===== config.mk =====
export PLATFORM = ihp-sg13g2
export DESIGN_NAME = id_exe_ctrl
export DESIGN_NICKNAME = d
export VERILOG_FILES = /design/src/rtl/arm_pkg.sv /design/src/rtl/cond_check.sv /design/src/rtl/id_exe_ctrl.sv
export SDC_FILE = /design/constraint.sdc
export NUM_CORES = 1
export LEC_CHECK = 0
export BUFFER_PORTS_ARGS = -buffer_cell sg13g2_buf_2
export CORE_UTILIZATION = 38
export CTS_BUF_LIST = sg13g2_buf_8
export CTS_CLUSTER_DIAMETER = 80
export DETAILED_ROUTE_END_ITERATION = 16
export GPL_ROUTABILITY_DRIVEN = 0
export PLACE_DENSITY = 0.75
export SETUP_SLACK_MARGIN = 0.05
export SLEW_MARGIN = 5
export SYNTH_ARGS = -nofsm -noshare
export SYNTH_HDL_FRONTEND = slang
export SYNTH_HIERARCHICAL = 1
export SYNTH_SLANG_ARGS = --single-unit
export TNS_END_PERCENT = 10

===== constraint.sdc =====
create_clock -name clk -period 2.3 [get_ports clk]
set_clock_uncertainty 0.1 [all_clocks]
set_input_delay 0.23 -clock clk [delete_from_list [all_inputs] [get_ports clk]]
set_output_delay 0.23 -clock clk [all_outputs]
set_load 0.1 [all_outputs]

===== src/rtl/arm_pkg.sv =====
// arm_pkg: constants and types shared by the ID-stage control logic.
//   - exe_cmd encodings driven to the EXE-stage ALU
//   - ARM data-processing opcodes (instr[24:21]) and condition codes (instr[31:28])
//   - bit positions of N, Z, C, V inside the 4-bit {N,Z,C,V} status vector
//   - the registered control bundle carried across the ID/EXE boundary
package arm_pkg;

  // ALU commands
  localparam logic [3:0] CMD_NOP = 4'b0000;
  localparam logic [3:0] CMD_MOV = 4'b0001;
  localparam logic [3:0] CMD_ADD = 4'b0010;
  localparam logic [3:0] CMD_ADC = 4'b0011;
  localparam logic [3:0] CMD_SUB = 4'b0100;
  localparam logic [3:0] CMD_SBC = 4'b0101;
  localparam logic [3:0] CMD_AND = 4'b0110;
  localparam logic [3:0] CMD_ORR = 4'b0111;
  localparam logic [3:0] CMD_EOR = 4'b1000;
  localparam logic [3:0] CMD_MVN = 4'b1001;

  // Data-processing opcodes
  localparam logic [3:0] OP_AND = 4'b0000;
  localparam logic [3:0] OP_EOR = 4'b0001;
  localparam logic [3:0] OP_SUB = 4'b0010;
  localparam logic [3:0] OP_ADD = 4'b0100;
  localparam logic [3:0] OP_ADC = 4'b0101;
  localparam logic [3:0] OP_SBC = 4'b0110;
  localparam logic [3:0] OP_TST = 4'b1000;
  localparam logic [3:0] OP_CMP = 4'b1010;
  localparam logic [3:0] OP_ORR = 4'b1100;
  localparam logic [3:0] OP_MOV = 4'b1101;
  localparam logic [3:0] OP_MVN = 4'b1111;

  // Condition codes
  localparam logic [3:0] COND_EQ = 4'b0000;
  localparam logic [3:0] COND_NE = 4'b0001;
  localparam logic [3:0] COND_CS = 4'b0010;
  localparam logic [3:0] COND_CC = 4'b0011;
  localparam logic [3:0] COND_MI = 4'b0100;
  localparam logic [3:0] COND_PL = 4'b0101;
  localparam logic [3:0] COND_VS = 4'b0110;
  localparam logic [3:0] COND_VC = 4'b0111;
  localparam logic [3:0] COND_HI = 4'b1000;
  localparam logic [3:0] COND_LS = 4'b1001;
  localparam logic [3:0] COND_GE = 4'b1010;
  localparam logic [3:0] COND_LT = 4'b1011;
  localparam logic [3:0] COND_GT = 4'b1100;
  localparam logic [3:0] COND_LE = 4'b1101;
  localparam logic [3:0] COND_AL = 4'b1110;
  localparam logic [3:0] COND_NV = 4'b1111;

  // Flag positions in {N,Z,C,V}
  localparam int FLAG_N = 3;
  localparam int FLAG_Z = 2;
  localparam int FLAG_C = 1;
  localparam int FLAG_V = 0;

  // Instruction class from instr[27:26]
  typedef enum logic [1:0] {
    FMT_DP  = 2'b00,
    FMT_MEM = 2'b01,
    FMT_BR  = 2'b10,
    FMT_BAD = 2'b11
  } instr_fmt_e;

  // Control bits that are zeroed for a bubble
  typedef struct packed {
    logic [3:0] exe_cmd;
    logic       mem_r_en;
    logic       mem_w_en;
    logic       wb_en;
    logic       b;
    logic       s;
  } ctrl_t;

endpackage


===== src/rtl/cond_check.sv =====
// cond_check: evaluates an ARM condition field against a {N,Z,C,V} flag vector.
//   cond  in  4  instr[31:28]
//   flags in  4  {N,Z,C,V}
//   pass  out 1  instruction is allowed to execute
module cond_check
  import arm_pkg::*;
(
  input  logic [3:0] cond,
  input  logic [3:0] flags,
  output logic       pass
);

  logic n, z, c, v;

  assign n = flags[FLAG_N];
  assign z = flags[FLAG_Z];
  assign c = flags[FLAG_C];
  assign v = flags[FLAG_V];

  always_comb begin
    pass = 1'b0;
    case (cond)
      COND_EQ: pass = z;
      COND_NE: pass = ~z;
      COND_CS: pass = c;
      COND_CC: pass = ~c;
      COND_MI: pass = n;
      COND_PL: pass = ~n;
      COND_VS: pass = v;
      COND_VC: pass = ~v;
      COND_HI: pass = c & ~z;
      COND_LS: pass = ~c | z;
      COND_GE: pass = (n == v);
      COND_LT: pass = (n != v);
      COND_GT: pass = ~z & (n == v);
      COND_LE: pass = z | (n != v);
      COND_AL: pass = 1'b1;
      default: pass = 1'b0;  // 1111 never executes
    endcase
  end

endmodule


===== src/rtl/id_exe_ctrl.sv =====
// id_exe_ctrl: ID-stage decode, condition evaluation, NZCV status register and
// the ID/EXE pipeline register for the 5-stage ARM pipeline.
//   clk, rst            clock; asynchronous active-high reset
//   instr, instr_valid  instruction from the IF/ID register
//   hazard              insert a bubble (data hazard)
//   freeze              hold every registered output and sr (memory stall)
//   flush               kill the instruction in ID (taken branch in EXE)
//   flags_in, exe_s     ALU flags and whether the EXE instruction sets them
//   exe_cmd .. dest     registered control / data fields for EXE
//   sr                  status register {N,Z,C,V}
//   two_src             combinational: second source register is read
module id_exe_ctrl
  import arm_pkg::*;
(
  input  logic        clk,
  input  logic        rst,
  input  logic [31:0] instr,
  input  logic        instr_valid,
  input  logic        hazard,
  input  logic        freeze,
  input  logic        flush,
  input  logic [3:0]  flags_in,
  input  logic        exe_s,
  output logic [3:0]  exe_cmd,
  output logic        mem_r_en,
  output logic        mem_w_en,
  output logic        wb_en,
  output logic        b,
  output logic        s,
  output logic        imm,
  output logic [11:0] shift_operand,
  output logic [23:0] imm24,
  output logic [3:0]  dest,
  output logic [3:0]  sr,
  output logic        two_src
);

  instr_fmt_e fmt;
  logic [3:0] opcode;
  ctrl_t      dec_ctrl;
  logic       dec_ok;
  logic       sr_write;
  logic [3:0] eff_flags;
  logic       cond_pass;

  ctrl_t      ctrl_q, ctrl_d;
  logic       imm_q, imm_d;
  logic [11:0] shift_q, shift_d;
  logic [23:0] imm24_q, imm24_d;
  logic [3:0] dest_q, dest_d;
  logic [3:0] sr_q, sr_d;

  assign fmt    = instr_fmt_e'(instr[27:26]);
  assign opcode = instr[24:21];

  // The EXE instruction's flags are forwarded so a condition in ID sees
  // the same value sr will hold after this edge.
  assign sr_write  = exe_s & ~freeze;
  assign eff_flags = sr_write ? flags_in : sr_q;

  cond_check u_cond_check (
    .cond  (instr[31:28]),
    .flags (eff_flags),
    .pass  (cond_pass)
  );

  // Raw decode, independent of validity, hazards and condition
  always_comb begin
    dec_ctrl = '0;
    dec_ok   = 1'b0;
    case (fmt)
      FMT_DP: begin
        dec_ok         = 1'b1;
        dec_ctrl.wb_en = 1'b1;
        dec_ctrl.s     = instr[20];
        case (opcode)
          OP_MOV:  dec_ctrl.exe_cmd = CMD_MOV;
          OP_MVN:  dec_ctrl.exe_cmd = CMD_MVN;
          OP_ADD:  dec_ctrl.exe_cmd = CMD_ADD;
          OP_ADC:  dec_ctrl.exe_cmd = CMD_ADC;
          OP_SUB:  dec_ctrl.exe_cmd = CMD_SUB;
          OP_SBC:  dec_ctrl.exe_cmd = CMD_SBC;
          OP_AND:  dec_ctrl.exe_cmd = CMD_AND;
          OP_ORR:  dec_ctrl.exe_cmd = CMD_ORR;
          OP_EOR:  dec_ctrl.exe_cmd = CMD_EOR;
          OP_CMP: begin
            dec_ctrl.exe_cmd = CMD_SUB;
            dec_ctrl.wb_en   = 1'b0;
            dec_ctrl.s       = 1'b1;
          end
          OP_TST: begin
            dec_ctrl.exe_cmd = CMD_AND;
            dec_ctrl.wb_en   = 1'b0;
            dec_ctrl.s       = 1'b1;
          end
          default: dec_ok = 1'b0;
        endcase
      end
      FMT_MEM: begin
        dec_ok           = 1'b1;
        dec_ctrl.exe_cmd = CMD_ADD;  // address = base + offset
        dec_ctrl.mem_r_en = instr[20];
        dec_ctrl.mem_w_en = ~instr[20];
        dec_ctrl.wb_en    = instr[20];
      end
      FMT_BR: begin
        dec_ok     = instr[25];
        dec_ctrl.b = instr[25];
      end
      default: dec_ok = 1'b0;
    endcase
  end

  // Register-operand DP ops other than MOV/MVN read Rm; STR reads Rd as data.
  assign two_src = ((fmt == FMT_DP) && !instr[25] && (opcode != OP_MOV) && (opcode != OP_MVN))
                || ((fmt == FMT_MEM) && !instr[20]);

  always_comb begin
    ctrl_d  = ctrl_q;
    imm_d   = imm_q;
    shift_d = shift_q;
    imm24_d = imm24_q;
    dest_d  = dest_q;
    sr_d    = sr_write ? flags_in : sr_q;

    // A flush overrides freeze; data fields follow ID whenever the stage moves.
    if (flush || !freeze) begin
      imm_d   = instr[25];
      shift_d = instr[11:0];
      imm24_d = instr[23:0];
      dest_d  = instr[15:12];
    end

    if (flush) begin
      ctrl_d = '0;
    end else if (!freeze) begin
      if (instr_valid && !hazard && cond_pass && dec_ok) begin
        ctrl_d = dec_ctrl;
      end else begin
        ctrl_d = '0;
      end
    end
  end

  always_ff @(posedge clk or posedge rst) begin
    if (rst) begin
      ctrl_q  <= '0;
      imm_q   <= 1'b0;
      shift_q <= '0;
      imm24_q <= '0;
      dest_q  <= '0;
      sr_q    <= '0;
    end else begin
      ctrl_q  <= ctrl_d;
      imm_q   <= imm_d;
      shift_q <= shift_d;
      imm24_q <= imm24_d;
      dest_q  <= dest_d;
      sr_q    <= sr_d;
    end
  end

  assign exe_cmd       = ctrl_q.exe_cmd;
  assign mem_r_en      = ctrl_q.mem_r_en;
  assign mem_w_en      = ctrl_q.mem_w_en;
  assign wb_en         = ctrl_q.wb_en;
  assign b             = ctrl_q.b;
  assign s             = ctrl_q.s;
  assign imm           = imm_q;
  assign shift_operand = shift_q;
  assign imm24         = imm24_q;
  assign dest          = dest_q;
  assign sr            = sr_q;

endmodule


Word level (Yosys, flattened, before mapping)
Cells that the tools add are included.

Equality and inequality tests: 31. Mux-type cells: 15. Bitwise operators: 11. Reduce and logical (&&, ||, !) cells: 20.

Operators with widths (count): $eq 4x4->1 const B (12); $pmux 4 s9 (1); $eq 4x3->1 const B (7); $mux 9 (3); $pmux 1 s15 (1); $eq 4x2->1 const B (3); $reduce_or 11->1 (1); $eq 4x1->1 const B (2); $logic_not 4->1 (2); $ne 4x4->1 const B (2); $pmux 4 s2 (1); $logic_and 1x1->1 (7); $not 1->1 (6); $reduce_or 2->1 (3); $mux 1 (5); $logic_not 1->1 (4); $mux 4 (1); $and 1x1->1 (3); $pmux 1 s3 (1); $eq 2x1->1 const B (1); $eq 2x2->1 const B (1); $logic_not 2->1 (1); $logic_or 1x1->1 (2); $mux 2 (1); other kinds (5) (6).

Bits in registers: 54. Output and inout port bits: 55.

Logic depth before layout (Yosys ltp)
Gate-level depths: netlist of run 1.

Word-level depth: 11. Gate-level depth with buffers: 11. Depth with buffers taken out: 11.

By module
Netlist of run 1, hierarchy kept.

By module, submodules not included: id_exe_ctrl (times used 1, cells each 141, area an instance 3044.5 sq um, sequential area each 1861.6 sq um); cond_check (times used 1, cells each 14, area an instance 137.9 sq um, sequential area each 0.0 sq um).

Worst setup path after synthesis of run 1
No wires, ideal clock.

Kind: register -> register. Start: register sr_q[0] (netlist: sr[0]). End: register ctrl_q (netlist bit wb_en). Library setup time: 0.127 ns. Data arrival time: 1.739 ns. Data required time: 2.073 ns. Slack: 0.334 ns. Stages on the path, launching flop included: 11. Buffers on the path: 0. Clock period less this slack: 1.966 ns. Path through: dfrbpq_1 -> mux2_1 -> xnor2_1 -> o21ai_1 -> a221oi_1 -> nor2_1 -> xnor2_1 -> nand2_1 -> or4_1 -> or4_1 -> o21ai_1.

Cells in the longest elaborated chain, start to end: 9.

RTL lines: start: declaration (RTL line id_exe_ctrl.sv:51) `logic [3:0] sr_q, sr_d;`; start signal: assignment (RTL line id_exe_ctrl.sv:159) `sr_q <= sr_d;`; $mux 4 *; via eff_flags[0] (RTL line id_exe_ctrl.sv:43) `logic [3:0] eff_flags;`; $ne 1x1->1 or $eq 1x1->1 (tied branches); $or 1x1->1 or $and 1x1->1 (tied branches) (RTL line cond_check.sv:36, cond_check.sv:35); $pmux 1 s15 * (RTL line cond_check.sv:22) `case (cond)`; via cond_pass (RTL line id_exe_ctrl.sv:44) `logic cond_pass;`; $logic_and 1x1->1 * (2 in a row) (RTL line id_exe_ctrl.sv:137) `if (instr_valid && !hazard && cond_pass && dec_ok) begin`; $mux 9 * (RTL line id_exe_ctrl.sv:137); $mux 9 * (RTL line id_exe_ctrl.sv:136) `end else if (!freeze) begin`; $mux 9 * (RTL line id_exe_ctrl.sv:134) `if (flush) begin`; end signal: assignment (RTL line id_exe_ctrl.sv:154) `ctrl_q <= ctrl_d;`; end: declaration (RTL line id_exe_ctrl.sv:46) `ctrl_t ctrl_q, ctrl_d;`.

The timed path passes the listed nets; every way through them passes the cells marked *. The select of a mux whose other input is x is not followed. A chain may end at the register's enable or synchronous reset.

Final worst setup path of run 1
Start: input port exe_s. End: register ctrl_q (netlist bit exe_cmd[2]).

Cells in the longest elaborated chain, start to end: 10.

RTL lines: start: declaration (RTL line id_exe_ctrl.sv:23) `input logic exe_s,`; $and 1x1->1 * (RTL line id_exe_ctrl.sv:58) `assign sr_write = exe_s & ~freeze;`; $mux 4 *; via eff_flags[0] (RTL line id_exe_ctrl.sv:43); $ne 1x1->1 or $eq 1x1->1 (tied branches); $or 1x1->1 or $and 1x1->1 (tied branches) (RTL line cond_check.sv:36, cond_check.sv:35); $pmux 1 s15 * (RTL line cond_check.sv:22); via cond_pass (RTL line id_exe_ctrl.sv:44); $logic_and 1x1->1 * (2 in a row) (RTL line id_exe_ctrl.sv:137); $mux 9 * (RTL line id_exe_ctrl.sv:137); $mux 9 * (RTL line id_exe_ctrl.sv:136); $mux 9 * (RTL line id_exe_ctrl.sv:134).

Marked as above.

==> flow_summary.json, run 1 <==
{
  "areaGrowthSynthToFinish_pct": 32.7,
  "finalSetupTns_ns": 0,
  "post-route-drc-count": 0,
  "first_pass_iters": 4,
  "synth_cell_types": 22,
  "pwr-share-clk_pct": 25.0,
  "clkLatencyLatePin_ns": 0.17,
  "final_common_cell": "buf_2",
  "synth_area_per_cell_um2": 20.5,
  "power_frac_seq_pct": 52.0,
  "drt-total-wl_um": 6890,
  "required_ns": 2.23,
  "final_cell_mix": "buf_2, dfrbpq_1, mux2_1, buf_1, o21ai_1",
  "core_area_mm2": 0.00793,
  "grt_pass1_vias": 1530,
  "antenna_found_initial": 0,
  "ys_seq_elements": 38,
  "cpMaxStageDelayCell": "or4_1",
  "well_tap_count": 0,
  "swShare_pct": 27.5,
  "outcome": "completed",
  "die_w_um": 127,
  "synth_area_mm2": 0.00318,
  "antennaDiodeCount": 0,
  "switching_power_mw": 0.504,
  "nNetsFinal": 297,
  "rsz0062_at_grt": "false",
  "initial_utilization_pct": 40.1,
  "fmax_mhz": 497,
  "postSynthCellCount": 155,
  "cp-end-kind": "register",
  "worstSetupPathType": "input pin to register",
  "fin_crit_sh_pct": 87.5,
  "clk_pin_slew_ns": 0.03,
  "ys_seq_area_share_pct": 58.5,
  "via_per_inst": 5.43,
  "slew_violations": 0,
  "cts_max_level": 3,
  "cts_num_sinks": 38,
  "period_needed_ns": 2.01,
  "cts_tree": "built",
  "ir_drop_mv": 2.81,
  "drv_cap": 0,
  "fin_util_pct": 53.3,
  "drt_iter0_drc": 55,
  "intPower_mw": 1.33,
  "vias": 1379,
  "worst_path_largest_cell_delay_ns": 0.27,
  "grt_pass1_wl_um": 10300,
  "tightest_slew_ns": 0.244,
  "yosysTopAreaCell": "dfrbpq_1",
  "grt-ovfl-total": 0,
  "hpwl_um": 5700,
  "power.density_mw_per_mm2": 434,
  "power.leakage_nw": 259,
  "grt_use_total_pct": 6.07,
  "path_delay_family": "simple AND/OR/NAND/NOR gates",
  "critPathArrivalTime_ns": 1.95,
  "crit_chain": "buf_2 > nor2b_2 > mux2_1 > xnor2_1 > o21ai_1 > a221oi_1 > nor2_1 > xnor2_1 > nand2_1 > or4_1 > or4_1 > o21ai_1",
  "dieHeight_um": 127,
  "port_buffers": 97,
  "drt-metal2-wl_um": 3580,
  "dr_wl_metal4_um": 17,
  "clock-root-buffer": "buf_8",
  "wl_metal3_um": 3290,
  "pin_count": 98,
  "synth.area.top_cells": "dfrbpq_1, mux2_1, buf_1",
  "clk_path_buf_depth": 2,
  "cp_max_fo": 4,
  "cts_setup_buffers": 0,
  "synth_top_area_share_pct": 58.5,
  "max_slew_margin_pct": 90.2,
  "cts_hold_buf": 0,
  "hold_viol": 0,
  "dpl_cell_area_mm2": 0.00400,
  "comb_power_share_pct": 23.0,
  "grt_start_max_net_pins": 9,
  "placementRows": 23,
  "routedWlPerCell_um": 27.1,
  "final_area_mm2": 0.00422,
  "power.total_mw": 1.83,
  "finalSetupViolations": 0,
  "hp-class": "input pin to register",
  "numCtsBuffers": 9,
  "startpoint_type": "input pin",
  "ant_nets": 0,
  "drive_above_1_share_pct": 42.5,
  "synth-warning-count": 4,
  "cp.buffers_inverters": 1,
  "drv_fanout": 0,
  "synth.net_count": 198,
  "die-area_mm2": 0.0160
}
==> registers in the layout, indices dropped and copies added, names as in the netlist <==
register       count
exe_cmd            4
mem_r_en           1
sr                 4
imm                1
s                  1
shift_operand     11
imm24             13
wb_en              1
b                  1
mem_w_en           1
==> worst paths after layout <==
| kind | startpoint | to | slack, ns | cells after the start |
|---|---|---|---|---|
| max | exe_s | exe_cmd[2] | 0.29 | 12 |
| min | instr[4] | shift_operand[4] | 0.15 | 2 |
| max reg2reg | sr[0] | exe_cmd[2] | 0.45 | 10 |
| min reg2reg | s | s | 0.18 | 2 |
| max in group asynchronous | rst | mem_w_en | 1.23 | 5 |
| min in group asynchronous | rst | imm24[20] | 0.22 | 2 |
==> area by class of cell <==
cell class	count	area, um^2
fillers	447	3710
repair buffers	109	967
multi-input cells	91	1140
flip-flops and latches	38	1860
clock inverters	2	10.9
inverters	5	27.2
clock buffers	9	212
==> timing repair <==
action	CTS	global route
hold endpoints to repair	0	0
endpoints found under the setup margin	0	2
gates resized for setup	0	1
==> worst register-to-register path, stage by stage (launching register included) <==
cell	delay (ns)
dfrbpq_1	0.18
mux2_1	0.15
xnor2_1	0.12
o21ai_1	0.12
a221oi_1	0.11
nor2_1	0.09
xnor2_1	0.10
nand2_1	0.10
or4_1	0.26
or4_1	0.27
o21ai_1	0.12
==> Yosys cell counts, drive strengths merged <==
master  number
a21o         4
a21oi        5
a221oi       1
a22oi        1
and2         2
and3         1
buf         21
dfrbpq      38
inv          5
mux2        29
nand2        9
nand2b       4
nand3b       3
nor2         5
nor2b        4
nor3         1
nor4         5
o21ai       10
or2          1
or4          2
xnor2        3
xor2         1
==> per-layer routing <==
metal	part of all wire, %	GRT usage [%]
Metal2	52	14.6
Metal3	48	10.2
Metal4	0.25	0
Metal5	0	0
==> power by group through the flow <==
stage / clock [mW] / sequential, mW / combinational, mW
after floorplan: 0 / 1.12 / 0.168
after global placement: 0 / 0.958 / 0.420
after detailed placement: 0 / 0.959 / 0.423
after CTS: 0.468 / 0.953 / 0.424
after global routing: 0.492 / 0.957 / 0.440
final: 0.458 / 0.952 / 0.422
==> metrics by stage <==
stage,setup WS (ns),std cells,hold slack [ns]
floorplan,0.334,155,0.251
global placement,0.161,243,0.176
detailed placement,0.0425,243,0.176
CTS,0.219,254,0.140
global route,0.144,254,0.136
finish,0.289,254,0.150
==> cell families (layout without fill, tap and decap cells) <==
group | after synthesis | after routing | share of synthesized area [%]
compound gates | 21 | 21 | 6.67
xor+xnor | 4 | 4 | 1.82
buf+inv | 26 | 125 | 5.64
flops | 38 | 38 | 58.5
mux | 29 | 29 | 16.5
simple gates | 37 | 37 | 10.8
Power figures use the tool's default switching activity.
==> run 2, diff against run 1 <==
- CORE_UTILIZATION: 38 -> 30
- PLACE_DENSITY: 0.75 -> 0.63
==> run 2 against run 1 <==
Sequential power hardly changed. Via count rose by 0.65%. Final cell count decreased by 0.39%. Design area is 0.26% lower. Clock-buffer cell count unchanged. Die area up 19%. Routed wire length rose by 2.8%.
==> flow_summary.json, run 2 (synthesized netlist as in run 1, its figures left out) <==
{
  "ir_drop_mv": 2.68,
  "drt-total-wl_um": 7090,
  "final_cell_mix": "buf_2, dfrbpq_1, mux2_1, buf_1, o21ai_1",
  "power.leakage_nw": 395,
  "critPathArrivalTime_ns": 2.03,
  "fin_crit_sh_pct": 90.8,
  "cts_hold_buf": 0,
  "gr-usage-metal4_pct": 0,
  "clk_path_buf_depth": 2,
  "die_w_um": 138,
  "port_buffers": 97,
  "placementRows": 26,
  "required_ns": 2.24,
  "cts_setup_buffers": 0,
  "grt-busiest-layer": "Metal2",
  "cts_tree": "built",
  "r2r_slack_ns": 0.47,
  "pin_count": 98,
  "whs_ns": 0.150,
  "clock-root-buffer": "buf_8",
  "tightest_slew_ns": 0.294,
  "routedWlPerCell_um": 28.0,
  "max_slew_margin_pct": 88.3,
  "power_frac_seq_pct": 52.1,
  "period_needed_ns": 2.09,
  "outcome": "completed",
  "grt_pass1_wl_um": 10800,
  "hp-start": "instr[8]",
  "hp-class": "input pin to register",
  "drv_fanout": 0,
  "initial_utilization_pct": 31.5,
  "intPower_mw": 1.33,
  "die-area_mm2": 0.0190,
  "nNetsFinal": 296,
  "largest_register_ffs": 13,
  "startpoint_type": "input pin",
  "numCtsBuffers": 9,
  "cts_resized": 0,
  "drive_above_1_share_pct": 42.3,
  "cts_num_sinks": 38,
  "slew_violations": 0,
  "core_area_mm2": 0.0101,
  "grt_start_max_net_pins": 9,
  "r2r_start": "sr[3]",
  "holdPathEnd": "shift_operand[8]",
  "drt_iter0_drc": 103,
  "swShare_pct": 27.3,
  "gr-usage-metal2_pct": 12.9,
  "antennaDiodeCount": 0,
  "switching_power_mw": 0.499,
  "fmax_mhz": 479,
  "dpl_worst_slack_ns": 0.0404,
  "grt_use_total_pct": 5.20,
  "finalSetupTns_ns": 0,
  "cp_max_fo": 6,
  "hpwl_um": 5980,
  "dieHeight_um": 138,
  "finalSetupViolations": 0,
  "grtUsagemetal3_pct": 8.45,
  "rr_worst_depth": 10,
  "ant_nets": 0,
  "rr_endpoint": "wb_en",
  "pwr-share-clk_pct": 24.8,
  "clkLatencyLatePin_ns": 0.17,
  "antenna_found_initial": 0,
  "comb_power_share_pct": 23.0,
  "grt-ovfl-total": 0,
  "post-route-drc-count": 0,
  "power.density_mw_per_mm2": 433,
  "grt_pass1_vias": 1512,
  "n_fill_cell": 617,
  "rsz0062_at_grt": "false",
  "hold_viol": 0,
  "hold_depth": 2,
  "vias": 1388,
  "areaGrowthSynthToFinish_pct": 32.4,
  "well_tap_count": 0,
  "worstSetupPathType": "input pin to register",
  "drv_cap": 0,
  "first_pass_iters": 4,
  "via_per_inst": 5.49,
  "cts_max_level": 3,
  "final_common_cell": "buf_2",
  "worst_slack_ns": 0.212,
  "clk_pin_slew_ns": 0.03,
  "cp-end-kind": "register"
}
-- run 2: cell count changes in the layout (fill, tap and decap cells not counted) --
| cell | change |
|---|---|
| nor2b_2 | -1 |
| buf_1 | -1 |
| nor2b_1 | +1 |
-- run 2: final cells by class --
| class | count | area (um^2) | area share, % |
|---|---|---|---|
| sequential | 38 | 1860 | 44.2 |
| clock buffer | 9 | 212 | 5.04 |
| multi-input combinational | 91 | 1140 | 27.1 |
| clock inverter | 2 | 10.9 | 0.258 |
| inverter | 5 | 27.2 | 0.646 |
| timing repair buffer | 108 | 960 | 22.8 |
-- run 2: worst max-delay path by stage --
stage          startpoint  slack [ns]    endpoint
2_1_floorplan       sr[0]        0.33       wb_en
6_report           freeze        0.21       wb_en
5_1_grt            freeze        0.07  exe_cmd[0]
4_1_cts            freeze        0.23       wb_en
3_3_place_gp       freeze        0.16       wb_en
3_5_place_dp       freeze        0.04       wb_en
-- run 2: metal layers --
metal   wire length, um  up-vias
Metal1                -      748
Metal2             3680      628
Metal3             3380       12
Metal4               30        0
Metal5                0        -
-- run 2: through the flow --
step / total power [mW] / utilization (%) / area [um^2] / cells
final: 1.83 / 41.7 / 4210 / 253
after global routing: 1.89 / 41.7 / 4210 / 253
after CTS: 1.84 / 41.7 / 4210 / 253
after global placement: 1.38 / 39.5 / 3990 / 242
after floorplan: 1.29 / - / 3180 / 155
after detailed placement: 1.38 / 39.5 / 3990 / 242
-- run 2: worst max-delay path, cell delays in order --
cell      delay [ns]
buf_2           0.08
nor2b_1         0.20
mux2_1          0.24
xnor2_1         0.14
o21ai_1         0.12
a221oi_1        0.10
nor2_1          0.08
xnor2_1         0.10
nand2_1         0.10
or4_1           0.26
or4_1           0.27
o21ai_1         0.10
-- run 2: power by group through the flow --
stage	registers (mW)	clock network (mW)	logic, mW
3_5_place_dp	0.959	0	0.423
3_3_place_gp	0.959	0	0.422
5_1_grt	0.958	0.493	0.438
4_1_cts	0.953	0.465	0.424
6_report	0.952	0.453	0.421
2_1_floorplan	1.12	0	0.168
==> run 3, diff against run 2 <==
- CTS_BUF_LIST: sg13g2_buf_8 -> not set
==> run 3 against run 2 <==
Setup slack gained 0.059 ns. Design area shrank 1.9%. Non-clock buffer count is the same. Final cell count is the same. Global-route usage grew 0.10 points. Sequential share of layout area grew 0.87 points. Combinational power is essentially flat. Power shrank 9.2%. Via count grew 0.22%. Routed wire length is essentially flat. Core utilization shrank 0.81 points. Sequential power is essentially flat.
==> flow_summary.json, run 3 (synthesized netlist as in run 1, its figures left out) <==
{
  "outcome": "completed",
  "drive_above_1_share_pct": 42.3,
  "areaGrowthSynthToFinish_pct": 29.8,
  "initial_utilization_pct": 31.5,
  "slew_violations": 0,
  "dieHeight_um": 138,
  "power.leakage_nw": 396,
  "power_frac_seq_pct": 57.3,
  "post-route-drc-count": 0,
  "r2r_start": "sr[3]",
  "cts_resized": 0,
  "hpwl_um": 5980,
  "pwr-share-clk_pct": 17.4,
  "grt_use_total_pct": 5.30,
  "cp_max_fo": 6,
  "rsz0062_at_grt": "false",
  "whs_ns": 0.0915,
  "power.total_mw": 1.66,
  "period_needed_ns": 2.03,
  "grt_pass1_wl_um": 10900,
  "largest_register_ffs": 13,
  "tightest_slew_ns": 0.303,
  "hp-class": "input pin to register",
  "switching_power_mw": 0.477,
  "vias": 1391,
  "final_cell_mix": "buf_2, dfrbpq_1, mux2_1, buf_1, o21ai_1",
  "ir_drop_mv": 2.29,
  "critPathArrivalTime_ns": 2.03,
  "placementRows": 26,
  "grt_pass1_vias": 1515,
  "startpoint_type": "input pin",
  "drv_fanout": 0,
  "rr_endpoint": "wb_en",
  "die-area_mm2": 0.0190,
  "hold_viol": 0,
  "first_pass_iters": 4,
  "finalSetupViolations": 0,
  "cts_tree": "built",
  "port_buffers": 97,
  "max_slew_margin_pct": 87.9,
  "r2r_slack_ns": 0.46,
  "holdPathEnd": "shift_operand[8]",
  "drt_iter0_drc": 99,
  "crit_chain": "buf_2 > nor2b_1 > mux2_1 > xnor2_1 > o21ai_1 > a221oi_1 > nor2_1 > xnor2_1 > nand2_1 > or4_1 > or4_1 > o21ai_1",
  "routedWlPerCell_um": 28.0,
  "finalSetupTns_ns": 0,
  "numCtsBuffers": 9,
  "nNetsFinal": 296,
  "core_area_mm2": 0.0101,
  "cts_max_level": 3,
  "comb_power_share_pct": 25.4,
  "clk_pin_slew_ns": 0.04,
  "n_fill_cell": 623,
  "intPower_mw": 1.18,
  "drv_cap": 0,
  "antennaDiodeCount": 0,
  "power.density_mw_per_mm2": 401,
  "worstSetupPathType": "input pin to register",
  "worst_path_largest_cell_delay_ns": 0.27,
  "cts_setup_buffers": 0,
  "clkLatencyLatePin_ns": 0.22,
  "fin_crit_sh_pct": 88.2,
  "fin_util_pct": 40.9,
  "antenna_found_initial": 0,
  "well_tap_count": 0,
  "cp-end-kind": "register",
  "swShare_pct": 28.8,
  "hold_depth": 2,
  "cpMaxStageDelayCell": "or4_1",
  "die_w_um": 138,
  "clk_path_buf_depth": 2,
  "rr_worst_depth": 10,
  "pin_count": 98,
  "clock-root-buffer": "buf_4",
  "final_common_cell": "buf_2",
  "drt-total-wl_um": 7090,
  "grt_start_max_net_pins": 9,
  "ant_nets": 0,
  "via_per_inst": 5.50,
  "grt-ovfl-total": 0,
  "hp-start": "instr[8]",
  "fmax_mhz": 493,
  "required_ns": 2.30,
  "cts_num_sinks": 38,
  "cts_hold_buf": 0
}
## run 3: cell count changes in the layout (fill, tap and decap cells not counted)
| cell | previous run | this run |
|---|---|---|
| buf_4 | 0 | 9 |
| buf_8 | 9 | 0 |
## run 3: metal layers
metal	GRT usage, %	part of all wire [%]	routed length, um	vias up
Metal3	8.47	48	3370	14
Metal4	0	0.62	44	0
Metal1	-	-	-	748
Metal5	0	0	0	-
Metal2	13.3	52	3680	629
## run 3: worst max-delay path by stage
stage | endpoint | cells after the start | from
floorplan | wb_en | 10 | sr[0]
detailed placement | wb_en | 12 | freeze
finish | wb_en | 12 | freeze
CTS | wb_en | 12 | freeze
global route | exe_cmd[0] | 12 | freeze
global placement | wb_en | 12 | freeze
## run 3: power by group through the flow
| stage | Sequential, mW | Clock (mW) | Combinational [mW] |
|---|---|---|---|
| 6_report | 0.950 | 0.288 | 0.421 |
| 5_1_grt | 0.954 | 0.330 | 0.438 |
| 4_1_cts | 0.951 | 0.299 | 0.424 |
| 3_5_place_dp | 0.959 | 0 | 0.423 |
| 3_3_place_gp | 0.959 | 0 | 0.422 |
| 2_1_floorplan | 1.12 | 0 | 0.168 |
## run 3: area by class of cell
type	instances	area, um^2	area share (%)
sequential	38	1860	45.1
multi-input combinational	91	1140	27.6
timing repair buffer	108	960	23.2
clock buffer	9	131	3.16
inverter	5	27.2	0.659
clock inverter	2	10.9	0.264
## run 3: worst max-delay path: cells and delay by family
kind / cells / cell delay (ns)
AOI/OAI and AO/OA: 3 / 0.32
xor gates and xnor gates: 2 / 0.24
buffers and inverters: 1 / 0.08
muxes: 1 / 0.24
and+or+nand+nor: 5 / 0.91
## run 3: through the flow
| step | setup WS (ns) | std cells | area, um^2 |
|---|---|---|---|
| floorplan | 0.334 | 155 | 3180 |
| global placement | 0.158 | 242 | 3990 |
| detailed placement | 0.0404 | 242 | 3990 |
| CTS | 0.297 | 253 | 4130 |
| global route | 0.154 | 253 | 4130 |
| finish | 0.271 | 253 | 4130 |
